--- src/rtl/reset_sequencer_pf.sv ---
// reset_sequencer_pf: fabric reset controller combining an external reset,
// device INIT_DONE and several PLL locks. It releases NUM_CH active-low
// fabric resets in a staggered order, pulls them all back on PLL lock loss,
// and provides a per-channel soft reset while running.
//
// Optional feature: define RSTSEQ_CAUSE_EN to add the o_rst_cause port
// (00 external/POR, 01 PLL lock loss, 10 soft reset).
//
// state         | meaning
// S_WAIT_INIT   | waiting for synchronised INIT_DONE (sticky once seen)
// S_WAIT_LOCK   | filtering combined PLL lock for LOCK_FILTER cycles
// S_HOLD        | all fabric resets held for HOLD_CYCLES after lock qualifies
// S_RELEASE     | channels released one by one, STAGGER_CYCLES apart
// S_RUN         | sequence complete, soft resets accepted

`timescale 1ns/1ps

module reset_sequencer_pf #(
    parameter int NUM_CH         = 4,
    parameter int NUM_PLL        = 1,
    parameter int SYNC_STAGES    = 2,
    parameter int LOCK_FILTER    = 4,
    parameter int HOLD_CYCLES    = 16,
    parameter int STAGGER_CYCLES = 8
) (
    input  logic                i_clk,
    input  logic                i_ext_rst_n,
    input  logic                i_init_done,
    input  logic [NUM_PLL-1:0]  i_pll_lock,
    input  logic [NUM_CH-1:0]   i_sw_rst_req,
    output logic                o_pll_powerdown_b,
    output logic [NUM_CH-1:0]   o_fabric_reset_n,
    output logic                o_rst_done
`ifdef RSTSEQ_CAUSE_EN
    ,
    output logic [1:0]          o_rst_cause
`endif
);

    localparam int LW      = $clog2(LOCK_FILTER + 1);
    localparam int HW      = $clog2(HOLD_CYCLES + 1);
    localparam int REL_MAX = (NUM_CH - 1) * STAGGER_CYCLES;
    localparam int RW      = (REL_MAX > 0) ? $clog2(REL_MAX + 1) : 1;

    localparam logic [2:0] S_WAIT_INIT = 3'd0;
    localparam logic [2:0] S_WAIT_LOCK = 3'd1;
    localparam logic [2:0] S_HOLD      = 3'd2;
    localparam logic [2:0] S_RELEASE   = 3'd3;
    localparam logic [2:0] S_RUN       = 3'd4;

    logic [SYNC_STAGES-1:0]              r_rst_sync;
    logic [SYNC_STAGES-1:0]              r_init_sync;
    logic [SYNC_STAGES-1:0][NUM_PLL-1:0] r_lock_sync;
    logic [SYNC_STAGES-1:0][NUM_CH-1:0]  r_sw_sync;
    logic [NUM_CH-1:0]                   r_sw_prev;

    logic                       w_run;
    logic                       w_init;
    logic                       w_lock;
    logic [NUM_CH-1:0]          w_sw;
    logic [NUM_CH-1:0]          w_sw_rise;

    logic [2:0]                 r_state,    w_state_nxt;
    logic [LW-1:0]              r_lock_cnt, w_lock_nxt;
    logic [HW-1:0]              r_hold_cnt, w_hold_nxt;
    logic [RW-1:0]              r_rel_cnt,  w_rel_nxt;
    logic [RW-1:0]              w_rel_inc;
    logic [NUM_CH-1:0][HW-1:0]  r_soft_cnt, w_soft_nxt;
    logic [NUM_CH-1:0]          r_fabric_n, w_fab_nxt;
    logic                       r_done,     w_done_nxt;
`ifdef RSTSEQ_CAUSE_EN
    logic [1:0]                 r_cause,    w_cause_nxt;
`endif

    assign w_run     = r_rst_sync[SYNC_STAGES-1];
    assign w_init    = r_init_sync[SYNC_STAGES-1];
    assign w_lock    = &r_lock_sync[SYNC_STAGES-1];
    assign w_sw      = r_sw_sync[SYNC_STAGES-1];
    assign w_sw_rise = w_sw & ~r_sw_prev;

    // Reset-release and async-input synchronisers; SW edges are tracked in every state.
    always_ff @(posedge i_clk or negedge i_ext_rst_n) begin
        if (!i_ext_rst_n) begin
            r_rst_sync  <= '0;
            r_init_sync <= '0;
            r_lock_sync <= '0;
            r_sw_sync   <= '0;
            r_sw_prev   <= '0;
        end else begin
            r_rst_sync  <= {r_rst_sync[SYNC_STAGES-2:0], 1'b1};
            r_init_sync <= {r_init_sync[SYNC_STAGES-2:0], i_init_done};
            r_lock_sync <= {r_lock_sync[SYNC_STAGES-2:0], i_pll_lock};
            r_sw_sync   <= {r_sw_sync[SYNC_STAGES-2:0], i_sw_rst_req};
            r_sw_prev   <= w_sw;
        end
    end

    // Sequencer next-state: lock loss overrides everything below EXT_RST_N.
    always_comb begin
        w_state_nxt = r_state;
        w_lock_nxt  = r_lock_cnt;
        w_hold_nxt  = r_hold_cnt;
        w_rel_nxt   = r_rel_cnt;
        w_soft_nxt  = r_soft_cnt;
        w_fab_nxt   = r_fabric_n;
        w_done_nxt  = r_done;
`ifdef RSTSEQ_CAUSE_EN
        w_cause_nxt = r_cause;
`endif
        w_rel_inc   = (r_rel_cnt == RW'(REL_MAX)) ? r_rel_cnt : r_rel_cnt + RW'(1);

        if (w_run) begin
            case (r_state)
                S_WAIT_INIT: begin
                    if (w_init) begin
                        w_state_nxt = S_WAIT_LOCK;
                        w_lock_nxt  = '0;
                    end
                end
                S_WAIT_LOCK: begin
                    if (w_lock) begin
                        if (r_lock_cnt < LW'(LOCK_FILTER))
                            w_lock_nxt = r_lock_cnt + LW'(1);
                        if (r_lock_cnt >= LW'(LOCK_FILTER - 1)) begin
                            w_state_nxt = S_HOLD;
                            w_hold_nxt  = HW'(HOLD_CYCLES - 1);
                        end
                    end else begin
                        w_lock_nxt = '0;
                    end
                end
                S_HOLD, S_RELEASE, S_RUN: begin
                    if (!w_lock) begin
                        w_state_nxt = S_WAIT_LOCK;
                        w_lock_nxt  = '0;
                        w_hold_nxt  = '0;
                        w_rel_nxt   = '0;
                        w_soft_nxt  = '0;
                        w_fab_nxt   = '0;
                        w_done_nxt  = 1'b0;
`ifdef RSTSEQ_CAUSE_EN
                        w_cause_nxt = 2'b01;
`endif
                    end else if (r_state == S_HOLD) begin
                        if (r_hold_cnt == '0) begin
                            // Channel 0 (and any channel with zero offset) rises on entry.
                            w_rel_nxt = '0;
                            for (int i = 0; i < NUM_CH; i++)
                                w_fab_nxt[i] = (i * STAGGER_CYCLES == 0);
                            if (REL_MAX == 0) begin
                                w_state_nxt = S_RUN;
                                w_done_nxt  = 1'b1;
                            end else begin
                                w_state_nxt = S_RELEASE;
                            end
                        end else begin
                            w_hold_nxt = r_hold_cnt - HW'(1);
                        end
                    end else if (r_state == S_RELEASE) begin
                        w_rel_nxt = w_rel_inc;
                        for (int i = 0; i < NUM_CH; i++)
                            if (i * STAGGER_CYCLES <= int'(w_rel_inc))
                                w_fab_nxt[i] = 1'b1;
                        if (int'(w_rel_inc) >= REL_MAX) begin
                            w_state_nxt = S_RUN;
                            w_done_nxt  = 1'b1;
                        end
                    end else begin
                        // Soft reset timers: loaded on a request edge, terminal count re-releases.
                        for (int i = 0; i < NUM_CH; i++) begin
                            if (w_sw_rise[i]) begin
                                w_soft_nxt[i] = HW'(HOLD_CYCLES);
                                w_fab_nxt[i]  = 1'b0;
`ifdef RSTSEQ_CAUSE_EN
                                w_cause_nxt   = 2'b10;
`endif
                            end else if (r_soft_cnt[i] != '0) begin
                                w_soft_nxt[i] = r_soft_cnt[i] - HW'(1);
                                if (r_soft_cnt[i] == HW'(1))
                                    w_fab_nxt[i] = 1'b1;
                            end
                        end
                    end
                end
                default: w_state_nxt = S_WAIT_INIT;
            endcase
        end
    end

    // Sequencer state, counters and registered outputs.
    always_ff @(posedge i_clk or negedge i_ext_rst_n) begin
        if (!i_ext_rst_n) begin
            r_state    <= S_WAIT_INIT;
            r_lock_cnt <= '0;
            r_hold_cnt <= '0;
            r_rel_cnt  <= '0;
            r_soft_cnt <= '0;
            r_fabric_n <= '0;
            r_done     <= 1'b0;
        end else begin
            r_state    <= w_state_nxt;
            r_lock_cnt <= w_lock_nxt;
            r_hold_cnt <= w_hold_nxt;
            r_rel_cnt  <= w_rel_nxt;
            r_soft_cnt <= w_soft_nxt;
            r_fabric_n <= w_fab_nxt;
            r_done     <= w_done_nxt;
        end
    end

`ifdef RSTSEQ_CAUSE_EN
    // Last reset cause; holds between events.
    always_ff @(posedge i_clk or negedge i_ext_rst_n) begin
        if (!i_ext_rst_n)
            r_cause <= 2'b00;
        else
            r_cause <= w_cause_nxt;
    end

    assign o_rst_cause = r_cause;
`endif

    // PLLs stay powered down until the internal reset has released.
    assign o_pll_powerdown_b = r_rst_sync[SYNC_STAGES-1];
    assign o_fabric_reset_n  = r_fabric_n;
    assign o_rst_done        = r_done;

endmodule

--- config.mk ---
export PLATFORM = asap7
export DESIGN_NAME = reset_sequencer_pf
export DESIGN_NICKNAME = d
export VERILOG_FILES = /design/src/rtl/reset_sequencer_pf.sv
export SDC_FILE = /design/constraint.sdc
export NUM_CORES = 1
export LEC_CHECK = 0
export BUFFER_PORTS_ARGS = -buffer_cell BUFx2_ASAP7_75t_R
export CAP_MARGIN = 20
export CORE_MARGIN = 1
export CORE_UTILIZATION = 62
export CORNER = BC
export DETAILED_ROUTE_END_ITERATION = 8
export GPL_TIMING_DRIVEN = 0
export PLACE_DENSITY = 0.84
export SETUP_SLACK_MARGIN = 20.0
export SYNTH_ARGS = -nofsm -noshare
export SYNTH_HDL_FRONTEND = slang
export SYNTH_SLANG_ARGS = --single-unit
export TNS_END_PERCENT = 30
--- constraint.sdc ---
# times in ps, capacitances in fF
create_clock -name i_clk -period 290 [get_ports i_clk]
set_clock_uncertainty 10 [all_clocks]
set_input_delay 87 -clock i_clk [delete_from_list [all_inputs] [get_ports i_clk]]
set_output_delay 87 -clock i_clk [all_outputs]
set_load 3 [all_outputs]
==> metrics.yaml, run 1 <==
timing:
  finalCritPeriodShare_pct: 82.8
  whs_ps: 18.4
  max_freq_mhz: 4160
  setup_tns_ps: 0
  setup_viol_count_final: 0
  worstMarginPinSlew_ps: 186
  rsz0062_at_grt: "false"
  fin_crit_ps: 240
  slew_headroom_pct: 42.0
  final_hold_viol_count: 0
  slew_violations: 0
synthesis:
  synth_fa_ha_area_share_pct: 0
  synth_comb_area_leader: "compound AO/OA/AOI/OAI gates"
  synthArstFlopShare_pct: 100
  ys_warn_count: 1
  synth_top_area_share_pct: 46.9
  synth_cells: 331
  ys_types: 34
  synth-simple-area-share_pct: 22.2
  synth_compound_area_share_pct: 24.1
  synth_xor_area_share_pct: 0.336
  seq_area_frac_synth_pct: 46.9
  synthesis.area_um2: 47.7
  synth_seq_cells: 59
  synthFlopType: "DFFASRHQNx1"
  avgSynthCellArea_um2: 0.144
  synthTopCellsByArea: "DFFASRHQNx1 47%, INVx1 4.5%, AO21x1 4.4%, OA21x2 3.2%, OAI21x1 3.2%"
  synth_top_cell_by_area: "DFFASRHQNx1"
cts:
  hold_buffers: 0
  cts_resized: 0
  clk_latency_ps: 46
  cts_made_buffers: 9
  cts.path.max_buffers: 2
  clockRootBuffer: "BUFx2"
  cts_setup_buffers: 0
  htreeDepth: 3
  tritoncts: "done"
  numClockSinks: 59
  clkTransAtPathRegs_ps: 23
die:
  ios: 14
  fp.dieH_um: 10.8
  rows: 32
  die_x_um: 10.8
  dieArea_um2: 116
  start_util_pct: 63.5
  coreArea_um2: 75.1
drt:
  dr_wl_m4_um: 95
  vias: 3415
  first_iter_violations: 105
  routed_wirelength_um: 849
  route.layer.m2.wl_um: 302
  m3_length_um: 436
  drc: 0
  ant_nets: 0
  firstDrtPassIters: 3
  highest_layer: "M5"
  wl_per_cell_um: 1.76
  avgViaCountPerCell: 7.07
global_routing:
  grt_pass1_wl_um: 1400
  grt_pass1_vias: 3170
  track_usage_pct: 9.58
  grt_max_degree: 60
  overflow: 0
final_layout:
  final_common_cell: "TIEHIx1"
  multiInputGateArea_um2: 22.2
  antenna_cells: 0
  area_growth_pct: 14.5
  final_cell_mix: "60 x TIEHIx1, 59 x DFFASRHQNx1, 49 x INVx1, 32 x BUFx2, 24 x AO21x1"
  fillers: 383
  drive_above_1_share_pct: 21.2
  final-seq-area_um2: 22.4
  nets: 422
  instances_no_fill: 483
power:
  p_sw_share_pct: 41.2
  peakVddDrop_uv: 4770
  comb_power_share_pct: 44.2
  p_leak_nw: 24.4
  clkPwrFrac_pct: 19.7
  cellPowerDensity_mw_per_mm2: 20200
  switchingPower_uw: 453
  p_seq_share_pct: 36.1
  p_int_uw: 647
  finalPower_mw: 1.10
run_status:
  status: "finished, final reports clean"
setup_path:
  cp_slowest_cell: "DFFASRHQNx1"
  cpPeakStageDelay_ps: 58
  end_kind: "register"
  cp.arrival_ps: 261
  critical_path_class: "register to register"
  crit_fanout: 6
  cp-start-kind: "register"
  critical_path_required_ps: 311
  cp_cell_sequence: "AND5x1 > OR5x1 > OA211x2 > BUFx6f > OA211x2 > AOI211x1"
  path_common_cell: "OA211x2"
placement:
  dp.cells: 467
  place.gp.congestion: 0.570
  dpl.hpwl_um: 605
  io_buffers: 13
hold_path:
  hold_class: "register to register"
job:
  maxCapViolations: 0
[synthesized netlist by cell type, types with 2 or more instances]
cell	n
DFFASRHQNx1	59
INVx1	49
AO21x1	24
NOR2x1	17
OR3x1	17
NAND2x1	15
OA21x2	15
AND3x1	14
AND2x2	13
OAI21x1	13
OA211x2	12
AND4x1	10
OR4x1	10
BUFx2	8
AOI211x1	7
AOI21x1	6
AND5x1	5
AO221x1	5
AO32x1	5
OR2x2	5
OAI22x1	4
AO22x1	3
NAND3x1	2
NOR3x1	2
OR5x1	2
[routing by layer]
layer / track usage [%] / vias to the layer above
M7: 0 / -
M3: 20.0 / 242
M4: 2.44 / 13
M5: 2.65 / 0
M1: - / 1285
M2: 21.8 / 1875
M6: 0 / 0
[critical path: cells and delay by family, from the launching register on]
kind / cells / cell delay, ps
compound gates: 3 / 68
buf+inv: 1 / 15
flops: 1 / 58
simple gates: 2 / 74
[power groups by stage]
stage / Combinational, mW / Clock (mW) / Sequential [mW]
after floorplan: 0.423 / 0 / 0.395
after global placement: 0.475 / 0 / 0.402
after detailed placement: 0.480 / 0 / 0.404
after CTS: 0.482 / 0.218 / 0.397
after global routing: 0.506 / 0.225 / 0.403
final: 0.486 / 0.217 / 0.397
[metrics by stage]
| stage | util (%) | setup slack, ps | area (µm²) |
|---|---|---|---|
| floorplan | - | 70.0 | 50.3 |
| global placement | 70.7 | 60.3 | 53.1 |
| detailed placement | 70.7 | 56.7 | 53.1 |
| CTS | 72.7 | 51.9 | 54.6 |
| global route | 72.7 | 46.3 | 54.6 |
| finish | 72.7 | 49.8 | 54.6 |
[worst paths after layout]
| check | slack, ps | cells past startpoint | start | endpoint |
|---|---|---|---|---|
| worst max-delay path | 50 | 6 | r_hold_cnt[0]$_DFFE_PN0P_ | o_fabric_reset_n[2]$_DFFE_PN0P_ |
| worst min register to register | 18 | 1 | r_sw_sync[3]$_DFF_PN0_ | w_sw[3]$_DFF_PN0_ |
| max in group asynchronous | 167 | 1 | i_ext_rst_n | r_soft_cnt[7]$_DFFE_PN0P_ |
| min in group asynchronous | 68 | 1 | i_ext_rst_n | r_sw_sync[1]$_DFF_PN0_ |
| worst min-delay path | 18 | 1 | r_sw_sync[3]$_DFF_PN0_ | w_sw[3]$_DFF_PN0_ |
| worst max register to register | 50 | 6 | r_hold_cnt[0]$_DFFE_PN0P_ | o_fabric_reset_n[2]$_DFFE_PN0P_ |
[layout make-up]
| cell class | instances | area share [%] |
|---|---|---|
| clock inverters | 3 | 0.427 |
| tie cells | 60 | 4.81 |
| repair buffers | 13 | 1.74 |
| multi-input cells | 211 | 40.8 |
| plain buffers | 10 | 1.50 |
| clock buffers | 13 | 2.32 |
| well taps | 64 | 3.42 |
| inverters | 50 | 4.03 |
| flip-flops and latches | 59 | 41.0 |
[flip-flops by register name, summed over array words and instances, names as in the netlist]
signal            flops
r_sw_sync             4
r_state               3
r_hold_cnt            5
r_rel_cnt             5
w_sw                  4
r_soft_cnt           20
r_sw_prev             4
r_init_sync           2
r_lock_sync           1
r_lock_cnt            3
o_fabric_reset_n      4
o_rst_done            1
r_rst_sync            2
w_lock                1
[kinds of logic after synthesis]
kind of cell / after synthesis
compound gates: 98
xor+xnor: 1
buf+inv: 60
flops: 59
other cells: 1
simple gates: 112
Power figures use the tool's default switching activity.
==> inputs of run 2 (changes only) <==
- CORE_UTILIZATION: 62 -> 56
- PLACE_DENSITY: 0.84 -> 0.8
- clock period: 290 -> 196 ps (I/O delays scaled with it)
==> metrics.yaml, run 2 (synthesis gave the netlist of run 1 again) <==
final_layout:
  drive_above_1_share_pct: 32.6  # was 21.2%
  final_area_um2: 61.3  # was 54.6 µm²
  final_common_cell: "TIEHIx1"  # unchanged
  reg.largest.list: "r_soft_cnt: 20 flops, r_hold_cnt: 5 flops, r_rel_cnt: 5 flops"  # unchanged
  area_growth_pct: 28.6  # was 14.5%
  final_cell_mix: "60 x TIEHIx1, 59 x DFFASRHQNx1, 46 x INVx1, 38 x BUFx3, 25 x BUFx2"  # was 60 x TIEHIx1, 59 x DFFASRHQNx1, 49 x INVx1, 32 x BUFx2, 24 x AO21x1
  regMostFlops: "r_soft_cnt"  # unchanged
  antenna_cells: 0  # unchanged
  instances_no_fill: 535  # was 483
  nets: 473  # was 422
  largest_reg_flops: 20  # unchanged
hold_path:
  worstHoldEndpoint: "r_sw_sync[1]$_DFF_PN0_"  # was w_sw[3]$_DFF_PN0_
  worstHoldStart: "i_sw_rst_req[1]"  # was r_sw_sync[3]$_DFF_PN0_
  hold_class: "primary input to register"  # was register to register
  hold_path_depth: 2  # was 1
die:
  ios: 14  # unchanged
  dieArea_um2: 126  # was 116 µm²
  coreArea_um2: 81.8  # was 75.1 µm²
  fp.dieH_um: 11.2  # was 10.8 µm
  die_x_um: 11.2  # was 10.8 µm
  start_util_pct: 58.3  # was 63.5%
  rows: 33  # was 32
setup_path:
  r2r_start: "r_hold_cnt[2]$_DFFE_PN0P_"  # was r_hold_cnt[0]$_DFFE_PN0P_
  crit_fanout: 5  # was 6
  critical_path_class: "register to register"  # unchanged
  cp.arrival_ps: 239  # was 261 ps
  rr_endpoint: "o_fabric_reset_n[1]$_DFFE_PN0P_"  # was o_fabric_reset_n[2]$_DFFE_PN0P_
  critical_path_required_ps: 217  # was 311 ps
  reg2reg_depth: 6  # unchanged
  cp-start-kind: "register"  # unchanged
  ff2ff_setup_slack_ps: -21  # was 50 ps
  end_kind: "register"  # unchanged
drt:
  first_iter_violations: 115  # was 105
  firstDrtPassIters: 4  # was 3
  wl_per_cell_um: 1.80  # was 1.76 µm
  dr_wl_m4_um: 104  # was 95 µm
  drc: 0  # unchanged
  avgViaCountPerCell: 6.95  # was 7.07
  ant_nets: 0  # unchanged
  vias: 3719  # was 3415
  m3_length_um: 511  # was 436 µm
  route.layer.m2.wl_um: 320  # was 302 µm
  routed_wirelength_um: 961  # was 849 µm
job:
  maxCapViolations: 0  # unchanged
cts:
  numClockSinks: 59  # unchanged
  clockRootBuffer: "BUFx2"  # unchanged
  tritoncts: "done"  # unchanged
  cts.path.max_buffers: 2  # unchanged
  cts_made_buffers: 9  # unchanged
  clk_latency_ps: 46  # about the same
  htreeDepth: 3  # unchanged
  clkTransAtPathRegs_ps: 23  # about the same
timing:
  worstMarginPinSlew_ps: 189  # was 186 ps
  whs_ps: 10.9  # was 18.4 ps
  fin_crit_ps: 217  # was 240 ps
  final_hold_viol_count: 0  # unchanged
  setup_viol_count_final: 35  # was 0
  finalCritPeriodShare_pct: 111  # was 82.8%
  slew_headroom_pct: 41.1  # was 42.0%
  rsz0062_at_grt: "true"  # was false
  setup_ws_ps: -21.3  # was 49.8 ps
  slew_violations: 0  # unchanged
  max_freq_mhz: 4600  # was 4160 MHz
global_routing:
  grt_pass1_vias: 3355  # was 3170
  overflow: 0  # unchanged
  grt_pass1_wl_um: 1540  # was 1400 µm
  grt_max_degree: 60  # unchanged
  track_usage_pct: 9.56  # was 9.58%
placement:
  dp.cells: 469  # was 467
  io_buffers: 13  # unchanged
  dpl.hpwl_um: 613  # was 605 µm
  dpl_cell_area_um2: 53.4  # was 53.1 µm²
  place.gp.congestion: 0.558  # was 0.570
power:
  cellPowerDensity_mw_per_mm2: 31100  # was 20200 mW/mm²
  p_leak_nw: 31.8  # was 24.4 nW
  peakVddDrop_uv: 8690  # was 4770 µV
run_status:
  status: "finished, violations left"  # was finished, final reports clean
  violations: "negative setup slack"
run 2: cell count changes in the layout (fill, tap and decap cells not counted), moves of 3 or more:
| cell | delta |
|---|---|
| BUFx3 | +37 |
| NAND2x2 | +3 |
| NAND2x1 | -3 |
| BUFx2 | -7 |
| BUFx6f | +19 |
| INVx1 | -3 |
run 2: what timing repair did:
item | 4_1_cts | 5_1_grt
endpoints found under the setup margin | 47 | 47
gates cloned | 1 | 0
hold buffers | 4 | 2
pin swaps | 44 | 17
setup buffers | 34 | 10
gates resized for setup | 35 | 7
endpoints found under the hold margin | 4 | 2
run 2: final cells by class:
| type | count | area, µm² |
|---|---|---|
| multi-input cells | 211 | 23.2 |
| flip-flops and latches | 59 | 22.4 |
| fillers | 396 | 20.5 |
| repair buffers | 64 | 6.23 |
| tie cells | 60 | 2.62 |
| inverters | 50 | 2.27 |
| well taps | 66 | 1.92 |
| clock buffers | 12 | 1.24 |
| plain buffers | 10 | 1.18 |
| clock inverters | 3 | 0.248 |
run 2: worst max path at each step:
stage / startpoint / endpoint / slack (ps)
6_report: r_hold_cnt[2]$_DFFE_PN0P_ / o_fabric_reset_n[1]$_DFFE_PN0P_ / -21
5_1_grt: r_hold_cnt[2]$_DFFE_PN0P_ / o_fabric_reset_n[2]$_DFFE_PN0P_ / -25
4_1_cts: r_hold_cnt[4]$_DFFE_PN0P_ / o_fabric_reset_n[2]$_DFFE_PN0P_ / -22
3_5_place_dp: r_hold_cnt[0]$_DFFE_PN0P_ / o_fabric_reset_n[2]$_DFFE_PN0P_ / -30
3_3_place_gp: r_hold_cnt[0]$_DFFE_PN0P_ / o_fabric_reset_n[2]$_DFFE_PN0P_ / -30
2_1_floorplan: r_hold_cnt[0]$_DFFE_PN0P_ / o_fabric_reset_n[2]$_DFFE_PN0P_ / -16
run 2: power breakdown:
part	internal [mW]	total (mW)	switching, mW	leakage (nW)
clock network	0.150	0.321	0.171	1.10
registers	0.479	0.582	0.103	6.51
logic	0.523	1.00	0.481	24.2
total	1.15	1.91	0.755	31.8
run 2: worst max-delay path, cell delays in order (launching register included):
cell and delay [ps]:
DFFASRHQNx1 49, AND5x2 28, OR5x1 32, OA211x2 29, BUFx6f 14, OA211x2 27
AOI211x1 12
run 2: routing by layer:
metal | global-route usage, % | vias up | share of wire (%)
M5 | 2.61 | 5 | 2.2
M1 | - | 1384 | -
M6 | 0 | 0 | 0.31
M4 | 2.39 | 27 | 11
M3 | 20.6 | 285 | 53
M2 | 20.8 | 2018 | 33
M7 | 0 | - | 0
run 2: per-stage QoR:
| step | power (mW) | worst slack [ps] | util [%] | setup TNS [ps] |
|---|---|---|---|---|
| after floorplan | 1.22 | -15.7 | - | -97.9 |
| final | 1.91 | -21.3 | 74.9 | -317 |
| after CTS | 1.84 | -22.2 | 73.4 | -225 |
| after detailed placement | 1.33 | -30.5 | 65.3 | -481 |
| after global routing | 1.96 | -24.6 | 74.9 | -487 |
| after global placement | 1.31 | -30.3 | 65.3 | -455 |
==> inputs of run 3 (changes only) <==
- REMOVE_ABC_BUFFERS: default -> 1
==> metrics.yaml, run 3 (synthesis gave the netlist of run 1 again) <==
timing:
  final_hold_viol_count: 0  # unchanged
  setup_ws_ps: -15.7  # was -21.3 ps
  setup_viol_count_final: 40  # was 35
  rsz0062_at_grt: "true"  # unchanged
  max_freq_mhz: 4720  # was 4600 MHz
  worstMarginPinSlew_ps: 191  # was 189 ps
  fin_crit_ps: 212  # was 217 ps
  slew_headroom_pct: 40.4  # was 41.1%
  finalCritPeriodShare_pct: 108  # was 111%
  slew_violations: 0  # unchanged
  setup_tns_ps: -350  # was -317 ps
  whs_ps: 11.3  # was 10.9 ps
global_routing:
  overflow: 0  # unchanged
  grt_max_degree: 60  # unchanged
  grt_pass1_wl_um: 1480  # was 1540 µm
  track_usage_pct: 9.20  # was 9.56%
  grt_pass1_vias: 3214  # was 3355
final_layout:
  fillers: 381  # was 396
  area_growth_pct: 26.9  # was 28.6%
  post-route-util_pct: 74.0  # was 74.9%
  largest_reg_flops: 20  # unchanged
  nets: 461  # was 473
  regMostFlops: "r_soft_cnt"  # unchanged
  final_cell_mix: "60 x TIEHIx1, 59 x DFFASRHQNx1, 46 x INVx1, 31 x BUFx3, 23 x BUFx2"  # was 60 x TIEHIx1, 59 x DFFASRHQNx1, 46 x INVx1, 38 x BUFx3, 25 x BUFx2
  final_area_um2: 60.5  # was 61.3 µm²
  drive_above_1_share_pct: 31.0  # was 32.6%
  final_common_cell: "TIEHIx1"  # unchanged
  antenna_cells: 0  # unchanged
  reg.largest.list: "r_soft_cnt: 20 flops, r_hold_cnt: 5 flops, r_rel_cnt: 5 flops"  # unchanged
setup_path:
  reg2reg_depth: 6  # unchanged
  cp.arrival_ps: 233  # was 239 ps
  rr_endpoint: "r_hold_cnt[0]$_DFFE_PN0P_"  # was o_fabric_reset_n[1]$_DFFE_PN0P_
  end_kind: "register"  # unchanged
  worstSetupEndpoint: "r_hold_cnt[0]$_DFFE_PN0P_"  # was o_fabric_reset_n[1]$_DFFE_PN0P_
  cp-start-kind: "register"  # unchanged
  ff2ff_setup_slack_ps: -16  # was -21 ps
  crit_fanout: 8  # was 5
  critical_path_required_ps: 217  # about the same
  crit_start: "r_state[2]$_DFFE_PN0P_"  # was r_hold_cnt[2]$_DFFE_PN0P_
  r2r_start: "r_state[2]$_DFFE_PN0P_"  # was r_hold_cnt[2]$_DFFE_PN0P_
  critical_path_class: "register to register"  # unchanged
cts:
  clockRootBuffer: "BUFx2"  # unchanged
  tritoncts: "done"  # unchanged
  htreeDepth: 3  # unchanged
  clk_latency_ps: 45  # was 46 ps
  clkTransAtPathRegs_ps: 24  # was 23 ps
  numClockSinks: 59  # unchanged
  cts_made_buffers: 9  # unchanged
  cts.path.max_buffers: 2  # unchanged
die:
  rows: 33  # unchanged
  coreArea_um2: 81.8  # unchanged
  die_x_um: 11.2  # unchanged
  fp.dieH_um: 11.2  # unchanged
  ios: 14  # unchanged
  start_util_pct: 58.3  # unchanged
  dieArea_um2: 126  # unchanged
drt:
  routed_wirelength_um: 914  # was 961 µm
  drc: 0  # unchanged
  route.layer.m2.wl_um: 316  # was 320 µm
  firstDrtPassIters: 4  # unchanged
  m3_length_um: 482  # was 511 µm
  wl_per_cell_um: 1.74  # was 1.80 µm
  dr_wl_m4_um: 92  # was 104 µm
  ant_nets: 0  # unchanged
  first_iter_violations: 111  # was 115
  avgViaCountPerCell: 6.89  # was 6.95
  vias: 3608  # was 3719
power:
  p_leak_nw: 30.7  # was 31.8 nW
  finalPower_mw: 1.86  # was 1.91 mW
  peakVddDrop_uv: 7860  # was 8690 µV
  cellPowerDensity_mw_per_mm2: 30700  # was 31100 mW/mm²
job:
  maxCapViolations: 0  # unchanged
placement:
  place.gp.congestion: 0.580  # was 0.558
  dpl_cell_area_um2: 52.3  # was 53.4 µm²
  io_buffers: 13  # unchanged
  dpl.hpwl_um: 559  # was 613 µm
run_status:
  violations: "negative setup slack"  # unchanged
  status: "finished, violations left"  # unchanged
hold_path:
  hold_class: "primary input to register"  # unchanged
## run 3: cell types whose count changed in the layout (fill, tap and decap cells not counted), sizes merged
cell / change
BUF: -10
INV: -1
## run 3: what timing repair did
action | in CTS | in global routing
setup endpoints to repair | 47 | 47
hold buffers | 5 | 1
pin swaps | 24 | 17
hold endpoints to repair | 5 | 1
resized for setup | 38 | 4
setup buffers | 30 | 13
## run 3: critical path, cell delays in order (launching register included)
cell and delay (ps):
DFFASRHQNx1 56, BUFx6f 21, NAND2x2 10, OR4x1 34, NAND3x2 26, OR5x1 21
OA21x2 16
## run 3: worst min path at each step
stage | cells after the start | slack, ps | from | endpoint
after floorplan | 1 | 21 | r_init_sync[0]$_DFF_PN0_ | r_init_sync[1]$_DFF_PN0_
after global placement | 1 | 21 | r_sw_sync[3]$_DFF_PN0_ | w_sw[3]$_DFF_PN0_
after detailed placement | 1 | 21 | r_sw_sync[3]$_DFF_PN0_ | w_sw[3]$_DFF_PN0_
after CTS | 1 | 0.1 | i_init_done | r_init_sync[0]$_DFF_PN0_
after global routing | 2 | 8 | i_sw_rst_req[2] | r_sw_sync[2]$_DFF_PN0_
final | 2 | 11 | i_sw_rst_req[2] | r_sw_sync[2]$_DFF_PN0_
## run 3: power by group
group | total [mW] | switching, mW | internal, mW | leakage [nW]
sequential | 0.583 | 0.104 | 0.479 | 6.51
clock | 0.369 | 0.171 | 0.198 | 1.39
combinational | 0.908 | 0.449 | 0.460 | 22.8
total | 1.86 | 0.723 | 1.14 | 30.7
## run 3: area by class of cell
cell class / instances / area [µm²] / share of cell area [%]
repair buffers: 62 / 6.37 / 10.5
clock inverters: 2 / 0.160 / 0.265
inverters: 50 / 2.26 / 3.73
clock buffers: 14 / 1.60 / 2.65
tie cells: 60 / 2.62 / 4.34
flip-flops and latches: 59 / 22.4 / 37.0
multi-input cells: 211 / 23.2 / 38.4
well taps: 66 / 1.92 / 3.18
## run 3: through the flow
stage,std cells,setup WS [ps]
CTS,510,-13.5
finish,524,-15.7
global placement,459,-127
detailed placement,459,-125
global route,524,-19.2
floorplan,380,-86.2
## run 3: metal layers
metal / track usage [%] / part of all wire (%)
M7: 0 / 0
M6: 0 / 0
M5: 2.85 / 2.5
M4: 1.94 / 10
M3: 19.4 / 53
M2: 20.6 / 35
